### src/rtl/reset_sequencer.sv
`default_nettype none
// +--------------------------------------------------------------------------+
// | Module  : reset_sequencer                                                |
// | Purpose : power-on hold, staged per-subsystem reset release and          |
// |           arbitrated soft reset with a req/ack handshake.                |
// | Option  : define RESET_SEQ_CAUSE_EN to add the one-hot 'cause' output.   |
// | Rev     : 1.0 - initial release                                          |
// +--------------------------------------------------------------------------+
module reset_sequencer #(
  parameter int NUM_STAGES  = 3,
  parameter int NUM_REQ     = 2,
  parameter int HOLD_CYCLES = 500000000,
  parameter int STAGE_GAP   = 1000,
  parameter int SOFT_CYCLES = 16,
  parameter int CNT_W       = 30
) (
  input  logic                  clock,
  input  logic                  reset_n,
  input  logic [NUM_REQ-1:0]    req,
  output logic [NUM_REQ-1:0]    ack,
  output logic [NUM_STAGES-1:0] rst_out,
  output logic                  ready
`ifdef RESET_SEQ_CAUSE_EN
  ,
  output logic [NUM_REQ:0]      cause
`endif
);

  localparam int STG_W = (NUM_STAGES > 1) ? $clog2(NUM_STAGES) : 1;
  localparam logic [CNT_W-1:0] HOLD_LAST  = CNT_W'(HOLD_CYCLES - 1);
  localparam logic [CNT_W-1:0] GAP_LAST   = CNT_W'(STAGE_GAP - 1);
  localparam logic [CNT_W-1:0] SOFT_LAST  = CNT_W'(SOFT_CYCLES - 1);
  localparam logic [STG_W-1:0] LAST_STAGE = STG_W'(NUM_STAGES - 1);

  typedef enum logic [1:0] {
    S_HOLD    = 2'd0,
    S_RELEASE = 2'd1,
    S_RUN     = 2'd2,
    S_SOFT    = 2'd3
  } state_t;

  state_t                  state_q;
  logic [CNT_W-1:0]        count_q;
  logic [STG_W-1:0]        stage_q;
  logic [NUM_REQ-1:0]      ack_q;
  logic [NUM_STAGES-1:0]   rst_out_q;
  logic                    ready_q;
  logic [NUM_REQ-1:0]      grant_d;
`ifdef RESET_SEQ_CAUSE_EN
  logic [NUM_REQ:0]        cause_q;
`endif

  // Fixed priority: the lowest-index requester wins.
  always_comb begin
    grant_d = '0;
    for (int i = NUM_REQ - 1; i >= 0; i--) begin
      if (req[i]) grant_d = NUM_REQ'(1) << i;
    end
  end

  always_ff @(posedge clock) begin
    if (!reset_n) begin
      state_q   <= S_HOLD;
      count_q   <= '0;
      stage_q   <= '0;
      ack_q     <= '0;
      rst_out_q <= '1;
      ready_q   <= 1'b0;
`ifdef RESET_SEQ_CAUSE_EN
      cause_q   <= (NUM_REQ + 1)'(1);
`endif
    end else begin
      ack_q <= '0;
      case (state_q)
        S_HOLD, S_SOFT: begin
          if ((state_q == S_HOLD && count_q == HOLD_LAST) ||
              (state_q == S_SOFT && count_q == SOFT_LAST)) begin
            count_q      <= '0;
            rst_out_q[0] <= 1'b0;
            if (NUM_STAGES == 1) begin
              state_q <= S_RUN;
              ready_q <= 1'b1;
            end else begin
              stage_q <= STG_W'(1);
              state_q <= S_RELEASE;
            end
          end else begin
            count_q <= count_q + CNT_W'(1);
          end
        end
        S_RELEASE: begin
          if (count_q == GAP_LAST) begin
            count_q   <= '0;
            rst_out_q <= rst_out_q & ~(NUM_STAGES'(1) << stage_q);
            stage_q   <= stage_q + STG_W'(1);
            if (stage_q == LAST_STAGE) begin
              state_q <= S_RUN;
              ready_q <= 1'b1;
            end
          end else begin
            count_q <= count_q + CNT_W'(1);
          end
        end
        S_RUN: begin
          if (|req) begin
            ack_q     <= grant_d;
            state_q   <= S_SOFT;
            rst_out_q <= '1;
            ready_q   <= 1'b0;
            count_q   <= '0;
            stage_q   <= '0;
`ifdef RESET_SEQ_CAUSE_EN
            cause_q   <= {grant_d, 1'b0};
`endif
          end
        end
        default: begin
          state_q <= S_HOLD;
          count_q <= '0;
        end
      endcase
    end
  end

  assign ack     = ack_q;
  assign rst_out = rst_out_q;
  assign ready   = ready_q;
`ifdef RESET_SEQ_CAUSE_EN
  assign cause   = cause_q;
`endif

endmodule
`default_nettype wire

### config.mk
export PLATFORM = ihp-sg13g2
export DESIGN_NAME = reset_sequencer
export DESIGN_NICKNAME = d
export VERILOG_FILES = /design/src/rtl/reset_sequencer.sv
export SDC_FILE = /design/constraint.sdc
export NUM_CORES = 1
export LEC_CHECK = 0
export ABC_AREA = 1
export BUFFER_PORTS_ARGS = -buffer_cell sg13g2_buf_2
export CAP_MARGIN = 5
export CORE_ASPECT_RATIO = 1.75
export CORE_UTILIZATION = 55
export DETAILED_ROUTE_END_ITERATION = 6
export PLACE_DENSITY = 0.76
export SLEW_MARGIN = 20
export SYNTH_ARGS = -nofsm -noshare
export SYNTH_HDL_FRONTEND = slang
export SYNTH_SLANG_ARGS = --single-unit
### constraint.sdc
create_clock -name clock -period 4 [get_ports clock]
set_clock_uncertainty 0.15 [all_clocks]
set_input_delay 0.4 -clock clock [delete_from_list [all_inputs] [get_ports clock]]
set_output_delay 0.4 -clock clock [all_outputs]
set_load 0.005 [all_outputs]
# [Yosys cells after proc, flatten, opt, wreduce, memory -nomap -nowiden]
# Index checks and enable logic that the tools add are counted.
[op_classes] eq_ne=11 n_reduce_logical=13 bitwise_logic=5 n_mux=23 shift=1 addsub=2
[ops] cell="2-to-1 mux 30 bit" n=3
[ops] cell="case mux 30 bit (3 select lines)" n=1
[ops] cell="adder 30 x 1 -> 30 bit (second input constant)" n=1
[ops] cell="equality test 30 x 10 -> 1 bit (second input constant)" n=1
[ops] cell="equality test 30 x 29 -> 1 bit (second input constant)" n=1
[ops] cell="equality test 30 x 4 -> 1 bit (second input constant)" n=1
[ops] cell="2-to-1 mux 2 bit" n=7
[ops] cell="case mux 2 bit (3 select lines)" n=2
[ops] cell="AND reduction 3 bit" n=3
[ops] cell="!= test 2 bit (second input constant)" n=4
[ops] cell="AND reduction 4 bit" n=2
[ops] cell="equality test 2 bit (second input constant)" n=3
[ops] cell="2-to-1 mux 3 bit" n=2
[ops] cell="2-to-1 mux 1 bit" n=5
[ops] cell="case mux 2 bit (2 select lines)" n=1
[ops] cell="OR reduction 2 bit" n=2
[ops] cell="OR reduction 4 bit" n=1
[ops] cell="bitwise AND 3 bit" n=1
[ops] cell="inverter 1 bit" n=3
[ops] cell="inverter 3 bit" n=1
[ops] cell="case mux 1 bit (3 select lines)" n=1
[ops] cell="<< shifter 1 x 2 -> 3 bit (first input constant)" n=1
[ops] cell="adder 2 x 1 -> 2 bit (second input constant)" n=1
[ops] cell="equality test 2 x 1 -> 1 bit (second input constant)" n=1
[ops] cell="5 further kinds" n=6
[word_totals] out_inout_bits=6 regBits=40 input_bits=4 word_cells=63

# [Depth between registers and ports, before layout]
# Gate-level depths: netlist of the first run.
[logic_depth] depth_word=5 depth_mapped=13 mapped_depth_nobuf=13

# [Worst setup path before layout of the first run]
# No wires, ideal clock.
[synth_timing] kind="register -> register" startpoint="register count_q[5]" endpoint="register count_q[27]" path_stages_with_launch=11 path_slack_ns=2.505 path_buffers=0 setup_ns=0.122 required_ns=3.728 t_arrival_ns=1.223 synth_period_minus_slack_ns=1.495 cell_sequence="dfrbpq_1 > nand2_2 > inv_2 > nand3_1 > nor3_2 > nand3_1 > nor3_2 > nand3_1 > nor3_2 > a21oi_1 > nor2_1"
[synth_via] elab_chain_len=5 word_cells_on_any_way=10 cone_classes="add/sub: 1; eq/ne: 3; mux: 3; reduce/logical: 3"
[synth_rtl] element="start: declaration" line_no="43" source="logic [CNT_W-1:0] count_q;"
[synth_rtl] element="start signal: assignment" line_no="88" source="count_q <= count_q + CNT_W'(1);"
[synth_rtl] element="start signal: assignment" line_no="101" source="count_q <= count_q + CNT_W'(1);"
[synth_rtl] element="branches (longest 4 deep; another with adder 30 x 1 -> 30 bit)"
[synth_rtl] element="case mux 30 bit (3 select lines) *" line_no="74" source="case (state_q)"
# Every way passes the cells marked *.
# A chain may end at the register's enable or synchronous reset.

# [Final worst setup path of the first run]
# Same ends and word-level chain as after synthesis.

==> impl_metrics.env, run 1 <==
export IMPL_slew_headroom_pct=84.5
export IMPL_clkLatencyLatePin_ns=0.23
export IMPL_area_growth_pct=13.0
export IMPL_ff_latch_area_um2=1960
export IMPL_drive_above_1_share_pct=8.62
export IMPL_core_area_um2=7000
export IMPL_setup_violations=0
export IMPL_cp_end_kind="register"
export IMPL_max_freq_ghz=0.552
export IMPL_ios=10
export IMPL_power_leakage_nw=165
export IMPL_cts_buffer_depth=2
export IMPL_muxShareOfSynthArea_pct=0
export IMPL_die_area_um2=14700
export IMPL_route_detailed_drc=0
export IMPL_path_clk_slew_ns=0.04
export IMPL_multi_input_area_um2=1770
export IMPL_syn_avg_cell_area_um2=13.8
export IMPL_cts_tree="built"
export IMPL_synth_comb_area_leader="simple AND/OR/NAND/NOR gates"
export IMPL_cts_buffers=9
export IMPL_synthSimpleGateAreaFrac_pct=33.9
export IMPL_setup_tns_ns=0
export IMPL_root_buffer="buf_4"
export IMPL_grt_pass1_wl_mm=11.5
export IMPL_path_max_fanout=6
export IMPL_portBuffers=9
export IMPL_start_kind="register"
export IMPL_fill_cells=395
export IMPL_first_pass_iters=4
export IMPL_final_common_cell="nor2_1"
export IMPL_wl_metal2_mm=3.79
export IMPL_cts_repair_resize_count=0
export IMPL_tap_cells=0
export IMPL_routed_via_density=5.78
export IMPL_htreeDepth=3
export IMPL_final_util_pct=64.3
export IMPL_die_width_um=99.3
export IMPL_ir_worst_vdd_v=0.00164
export IMPL_routedWlPerCell_um=19.8
export IMPL_rsz0062_at_grt="false"
export IMPL_grt_pass1_vias=1888
export IMPL_die_h_um=148
export IMPL_maxCapViolations=0
export IMPL_route_metal3_wl_mm=2.34
export IMPL_ys_ff_latch=40
export IMPL_nNetsFinal=354
export IMPL_antenna_found_initial=0
export IMPL_rows=29
export IMPL_vias=2010
export IMPL_synth_yosys_seq_area_share_pct=49.2
export IMPL_wl_metal4_um=754
export IMPL_grt_max_degree=9
export IMPL_powerDensity_nw_per_um2=160
export IMPL_worst_pin_slew_ns=0.388
export IMPL_hold_buffers=0
export IMPL_synth_xor_area_share_pct=1.09
export IMPL_finalMaxSlewViolations=0
export IMPL_grt_use_total_pct=7.39
export IMPL_fin_crit_sh_pct=45.3
export IMPL_syn_cell_area_um2=3980
export IMPL_yosysWarnings=1
export IMPL_fanout_violations=0
export IMPL_status="finished, final reports clean"
export IMPL_start_util_pct=56.9
export IMPL_dr_first_iter_drc_count=215
export IMPL_critPathKind="reg -> reg"
export IMPL_synth_distinct_cells=24
export IMPL_cp_data_arrival_time_ns=1.77
export IMPL_final_cell_mix="nor2_1, nand2_1, inv_1, dfrbpq_1, tiehi"
export IMPL_antenna_left=0
export IMPL_worstHoldPathType="reg -> reg"
export IMPL_total_power_mw=0.721
export IMPL_post_cts_setup_buffers=0
export IMPL_clkSinkCount=40
export IMPL_place_gp_congestion=0.436
export IMPL_hold_viol_final=0
export IMPL_antenna_cells=0
export IMPL_wl_mm=6.90
export IMPL_grt_overflow=0
export IMPL_crit_required_ns=3.96
export IMPL_fin_crit_ns=1.81
export IMPL_synth_compound_area_share_pct=9.48
export IMPL_hpwl_mm=5.58
export IMPL_synth_cells=288
synth_stat cells, drive strengths merged:
| cell type | number | area share (%) |
|---|---|---|
| a21oi | 26 | 5.9 |
| nand3 | 18 | 4.1 |
| a22oi | 1 | 0.27 |
| nor4 | 4 | 1.1 |
| inv | 43 | 6.0 |
| nor3 | 22 | 5.7 |
| and3 | 1 | 0.32 |
| nor2 | 48 | 8.8 |
| buf | 1 | 0.18 |
| nand4 | 8 | 2.2 |
| a21o | 1 | 0.32 |
| o21ai | 13 | 3.0 |
| tiehi | 1 | 0.18 |
| and2 | 1 | 0.23 |
| nor2b | 6 | 1.4 |
| nand2 | 48 | 9.2 |
| xnor2 | 3 | 1.1 |
| nand3b | 1 | 0.32 |
| dfrbpq | 40 | 49 |
| nand2b | 2 | 0.46 |
report_power, final:
part | switching, mW | internal [mW]
combinational | 0.0114 | 0.00315
sequential | 0.00120 | 0.538
clock | 0.0851 | 0.0823
total | 0.0977 | 0.623
registers in the layout, indices dropped and copies added (netlist names):
signal,cells
count_q,30
state_q,2
ready,1
ack,2
stage_q,2
rst_out,3
worst max-delay path, stage by stage, from the launching register on:
cell,delay (ns)
dfrbpq_1,0.24
nand2_2,0.10
inv_2,0.05
nand3_1,0.15
nor3_2,0.16
nand3_1,0.17
nor3_2,0.17
nand3_1,0.15
nor3_2,0.19
a21oi_1,0.11
nor2_1,0.06
final timing paths:
path	slack, ns	cells after the start	end	from
worst max-delay path	2.19	10	count_q[27]$_SDFFE_PN0P_	count_q[5]$_SDFFE_PN0P_
worst min-delay path	0.14	2	ready$_SDFFE_PN0P_	ready$_SDFFE_PN0P_
worst max register to register	2.19	10	count_q[27]$_SDFFE_PN0P_	count_q[5]$_SDFFE_PN0P_
worst min register to register	0.14	2	ready$_SDFFE_PN0P_	ready$_SDFFE_PN0P_
final cells by class:
type	count	area share, %
Clock buffer	9	2.90
Inverter	43	5.28
Multi-Input combinational cell	203	39.3
Timing Repair Buffer	13	2.46
Tie cell	40	6.45
Sequential cell	40	43.6
cell families (layout without fill, tap and decap cells):
group,Yosys count,in the layout
other,1,40
buffers and inverters,44,65
xor gates and xnor gates,3,3
DFF,40,40
and+or+nand+nor,159,159
AOI/OAI and AO/OA,41,41
metal layers:
| metal | global-route usage [%] | share of wire (%) |
|---|---|---|
| Metal4 | 0.490 | 11 |
| Metal3 | 8.75 | 34 |
| Metal5 | 0 | 0.20 |
| Metal2 | 21.7 | 55 |
metrics by stage:
step | hold WS, ns | setup WS, ns | cell area, um^2 | cells
finish | 0.142 | 2.19 | 4500 | 348
floorplan | 0.112 | 2.51 | 4260 | 327
global placement | 0.126 | 2.21 | 4370 | 339
detailed placement | 0.134 | 2.22 | 4370 | 339
global route | 0.128 | 2.04 | 4500 | 348
CTS | 0.137 | 2.20 | 4500 | 348
Power figures use the tool's default switching activity.
==> run 2, diff against run 1 <==
ABC_AREA = 0   (was 1)
clock period = 1.8 ns   (was 4 ns; I/O delays follow)
==> impl_metrics.env, run 2 <==
export IMPL_status="finished, final reports clean"
export IMPL_worstPathCellList="dlygate4sd3_1 > buf_2 > nor2_1 > and2_1 > nor4_1 > o21ai_1 > a21oi_1 > mux2_1"
export IMPL_vias=1865
export IMPL_syn_avg_cell_area_um2=16.6
export IMPL_start_util_pct=56.8
export IMPL_synth_cells=238
export IMPL_top_layer_used="Metal5"
export IMPL_largest_reg_flops=30
export IMPL_grt_max_degree=9
export IMPL_worst_pin_slew_ns=0.321
export IMPL_place_gp_congestion=0.450
export IMPL_grt_pass1_vias=1803
export IMPL_die_h_um=147
export IMPL_routedWlPerCell_um=21.9
export IMPL_nNetsFinal=314
export IMPL_synth_distinct_cells=28
export IMPL_yosysWarnings=1
export IMPL_cts_buffer_depth=2
export IMPL_synth_most_common_cell="dfrbpq_1"
export IMPL_wl_mm=6.75
export IMPL_slew_headroom_pct=87.2
export IMPL_fin_crit_sh_pct=94.2
export IMPL_wl_metal2_mm=4.20
export IMPL_clkSinkCount=40
export IMPL_ys_ff_latch=40
export IMPL_cp_end_kind="register"
export IMPL_die_area_um2=14600
export IMPL_syn_cell_area_um2=3950
export IMPL_ir_worst_vdd_v=0.00299
export IMPL_cts_buffers=9
export IMPL_worst_path_buf_inv=2
export IMPL_hpwl_mm=5.33
export IMPL_synth_area_leaders="dfrbpq_1, nor2_1, xnor2_1"
export IMPL_routed_via_density=6.06
export IMPL_synthTopCellsByCount="dfrbpq_1, nor2_1, nand3_1"
export IMPL_grt_use_total_pct=7.34
export IMPL_portBuffers=9
export IMPL_fanout_violations=0
export IMPL_fill_cells=360
export IMPL_setup_tns_ns=0
export IMPL_synth_top_cell_area_share_pct=49.7
export IMPL_critPathMaxStageDelay_ns=0.34
export IMPL_rows=29
export IMPL_powerDensity_nw_per_um2=372
export IMPL_finalMaxSlewViolations=0
export IMPL_ios=10
export IMPL_slowest_stage="dlygate4sd3_1"
export IMPL_path_clk_slew_ns=0.04
export IMPL_ff_latch_area_um2=1960
export IMPL_hold_buffers=3
export IMPL_wl_metal4_um=327
export IMPL_antenna_cells=0
export IMPL_ys_flop_type="dfrbpq_1"
export IMPL_fin_crit_ns=1.70
export IMPL_die_width_um=99.0
export IMPL_power_leakage_nw=162
export IMPL_area_growth_pct=15.7
export IMPL_synth_yosys_seq_area_share_pct=49.7
export IMPL_route_detailed_drc=0
export IMPL_setup_violations=0
export IMPL_start_kind="input port"
export IMPL_root_buffer="buf_4"
export IMPL_regMostFlops="count_q"
export IMPL_hold_viol_final=0
export IMPL_drive_above_1_share_pct=8.12
export IMPL_cts_repair_resize_count=0
export IMPL_antenna_left=0
export IMPL_grt_pass1_wl_mm=11.3
export IMPL_final_cell_mix="dfrbpq_1, tiehi, nor2_1, nand3_1, nand2_1"
export IMPL_cts_tree="built"
export IMPL_max_freq_ghz=0.589
export IMPL_post_cts_setup_buffers=0
export IMPL_grt_overflow=0
export IMPL_crit_required_ns=1.76
export IMPL_worstHoldPathType="reg -> reg"
export IMPL_multi_input_area_um2=1900
export IMPL_synth_largest_area_cell="dfrbpq_1"
export IMPL_first_pass_iters=4
export IMPL_critPathKind="in -> reg"
export IMPL_critical_path_top_delay_family="compound AO/OA/AOI/OAI gates"
export IMPL_route_metal3_wl_mm=2.21
export IMPL_antenna_found_initial=0
export IMPL_tap_cells=0
export IMPL_maxCapViolations=0
export IMPL_htreeDepth=3
export IMPL_dr_first_iter_drc_count=134
export IMPL_rsz0062_at_grt="false"
export IMPL_core_area_um2=6950
export IMPL_cp_data_arrival_time_ns=1.66
export IMPL_clkLatencyLatePin_ns=0.23
export IMPL_path_max_fanout=5
export IMPL_final_util_pct=65.7
-- run 2: where the power goes --
part           internal (mW)  switching (mW)
sequential              1.22          0.0130
combinational         0.0361          0.0605
clock                  0.183           0.189
total                   1.44           0.263
-- run 2: metrics by stage --
step | hold WS [ns] | cell area, um^2 | setup WS (ns) | cells | power, mW
floorplan | 0.112 | 4230 | 0.291 | 277 | 1.31
global placement | 0.151 | 4390 | 0.209 | 296 | 1.33
detailed placement | 0.145 | 4390 | 0.187 | 296 | 1.34
CTS | 0.159 | 4570 | 0.145 | 308 | 1.71
global route | 0.183 | 4570 | 0.0240 | 308 | 1.76
finish | 0.154 | 4570 | 0.104 | 308 | 1.70
-- run 2: metal layers --
metal	vias up	GRT usage, %
Metal4	2	0.361
Metal5	-	0
Metal3	58	8.94
Metal2	829	21.4
Metal1	976	-
-- run 2: path summary, 6_finish.rpt --
path,from,endpoint,slack [ns],depth (start not counted)
max,req[0],rst_out[0]$_SDFFE_PN1P_,0.10,8
min,rst_out[1]$_SDFFE_PN1P_,rst_out[1]$_SDFFE_PN1P_,0.15,2
max reg2reg,count_q[21]$_SDFFE_PN0P_,rst_out[0]$_SDFFE_PN1P_,0.15,6
min reg2reg,rst_out[1]$_SDFFE_PN1P_,rst_out[1]$_SDFFE_PN1P_,0.15,2
-- run 2: worst register-to-register path, stage delays in order (launching register included) --
cell and delay (ns):
dfrbpq_1 0.24, nor4_1 0.20, nand2_1 0.16, nor4_1 0.15, o21ai_1 0.18, a21oi_1 0.25, mux2_1 0.21
-- run 2: cells by family after synthesis --
kind of cell	share of synthesized area, %
AO/OA/AOI/OAI	7.31
XOR/XNOR	9.20
buffers and inverters	2.02
flip-flops	49.7
multiplexers	0.460
other	0.184
AND/OR/NAND/NOR	31.2
-- run 2: final cells by class --
class                   instances  area share [%]
inverters                       9            1.07
multi-input cells             184            41.6
tie cells                      40            6.36
clock buffers                   9            2.86
repair buffers                 26            5.17
flip-flops and latches         40            42.9
==> run 3, diff against run 2 <==
PLACE_DENSITY = 0.84   (was 0.76)
==> impl_metrics.env, run 3 (same netlist as run 2, synthesis figures left out) <==
export IMPL_slew_headroom_pct=88.4
export IMPL_vias=1907
export IMPL_status="finished, final reports clean"
export IMPL_fanout_violations=0
export IMPL_area_growth_pct=16.6
export IMPL_start_kind="input port"
export IMPL_routed_via_density=6.15
export IMPL_path_max_fanout=8
export IMPL_rr_worst_depth=7
export IMPL_fin_crit_ns=1.69
export IMPL_cts_buffers=9
export IMPL_routedWlPerCell_um=22.2
export IMPL_hpwl_mm=5.33
export IMPL_place_gp_congestion=0.446
export IMPL_worst_pin_slew_ns=0.290
export IMPL_die_area_um2=14600
export IMPL_clkSinkCount=40
export IMPL_start_util_pct=56.8
export IMPL_grt_max_degree=9
export IMPL_cp_end_kind="register"
export IMPL_rows=29
export IMPL_total_power_mw=1.70
export IMPL_portBuffers=9
export IMPL_startpoint="req[1]"
export IMPL_rsz0062_at_grt="false"
export IMPL_power_leakage_nw=160
export IMPL_ios=10
export IMPL_grt_pass1_vias=1840
export IMPL_path_clk_slew_ns=0.04
export IMPL_antenna_left=0
export IMPL_grt_pass1_wl_mm=11.4
export IMPL_htreeDepth=3
export IMPL_cts_tree="built"
export IMPL_clkLatencyLatePin_ns=0.23
export IMPL_setup_violations=0
export IMPL_antenna_found_initial=0
export IMPL_grt_use_total_pct=7.45
export IMPL_regMostFlops="count_q"
export IMPL_nNetsFinal=316
export IMPL_maxCapViolations=0
export IMPL_hold_viol_final=0
export IMPL_cts_buffer_depth=2
export IMPL_die_width_um=99.0
export IMPL_reg2reg_setup_slack_ns=0.12
export IMPL_critPathKind="in -> reg"
export IMPL_setup_tns_ns=0
export IMPL_fin_crit_sh_pct=93.7
export IMPL_r2r_start="count_q[5]$_SDFFE_PN0P_"
export IMPL_rr_endpoint="count_q[23]$_SDFFE_PN0P_"
export IMPL_drive_above_1_share_pct=8.39
export IMPL_setup_slack_ns=0.114
export IMPL_fin_hold_ws_ns=0.160
export IMPL_die_h_um=147
export IMPL_tap_cells=0
export IMPL_route_detailed_drc=0
export IMPL_dr_first_iter_drc_count=103
export IMPL_cp_data_arrival_time_ns=1.65
export IMPL_first_pass_iters=4
export IMPL_final_cell_mix="dfrbpq_1, tiehi, nor2_1, nand3_1, nand2_1"
export IMPL_root_buffer="buf_4"
export IMPL_crit_path_end="count_q[23]$_SDFFE_PN0P_"
export IMPL_wl_mm=6.88
export IMPL_ir_worst_vdd_v=0.00342
export IMPL_crit_required_ns=1.77
export IMPL_cts_repair_resize_count=0
export IMPL_grt_overflow=0
export IMPL_core_area_um2=6950
export IMPL_dp_slack_ns=0.102
export IMPL_max_freq_ghz=0.593
export IMPL_antenna_cells=0
export IMPL_largest_reg_flops=30
export IMPL_powerDensity_nw_per_um2=370
export IMPL_finalMaxSlewViolations=0
export IMPL_worstHoldPathType="reg -> reg"
-- run 3: cell count changes in the layout (fill, tap and decap cells not counted) --
cell	change
buf_2	-1
buf_4	+2
dlygate4sd3_1	+1
-- run 3: layout make-up --
class / count / area (um^2)
clock buffers: 9 / 131
fillers: 367 / 2340
inverters: 9 / 49.0
multi-input cells: 184 / 1900
flip-flops and latches: 40 / 1960
tie cells: 40 / 290
repair buffers: 28 / 272
-- run 3: layer usage --
metal   track usage [%]  wire length [um]
Metal5                0                25
Metal4            0.656               884
Metal3             8.21              2120
Metal2             22.5              3850
-- run 3: where the power goes --
part / internal [mW] / switching, mW
Combinational: 0.0370 / 0.0575
Clock: 0.183 / 0.192
Sequential: 1.22 / 0.0127
-- run 3: metrics by stage --
stage	utilization, %	std cells	cell area (um^2)
2_1_floorplan	-	277	4230
3_3_place_gp	63.0	294	4370
3_5_place_dp	63.0	294	4370
4_1_cts	65.8	307	4570
5_1_grt	66.2	310	4600
6_report	66.2	310	4600
-- run 3: how the worst min path moves through the flow --
stage / startpoint / to / cells past startpoint
final: rst_out[1]$_SDFFE_PN1P_ / rst_out[1]$_SDFFE_PN1P_ / 2
after global routing: rst_out[1]$_SDFFE_PN1P_ / rst_out[1]$_SDFFE_PN1P_ / 2
after CTS: rst_out[1]$_SDFFE_PN1P_ / rst_out[1]$_SDFFE_PN1P_ / 2
after detailed placement: rst_out[1]$_SDFFE_PN1P_ / rst_out[1]$_SDFFE_PN1P_ / 2
after global placement: rst_out[1]$_SDFFE_PN1P_ / rst_out[1]$_SDFFE_PN1P_ / 2
after floorplan: reset_n / state_q[0]$_SDFFE_PN0P_ / 2
-- run 3: what timing repair did --
item	CTS	global route
setup buffers	0	3
hold buffers	4	0
endpoints found under the setup margin	0	2
endpoints found under the hold margin	4	0
-- run 3: critical path, stage by stage --
cell	delay, ns
dlygate4sd3_1	0.35
buf_2	0.08
nor2_1	0.07
and2_1	0.15
nor4_1	0.19
o21ai_1	0.12
a22oi_1	0.27
buf_4	0.21
nor2_1	0.04
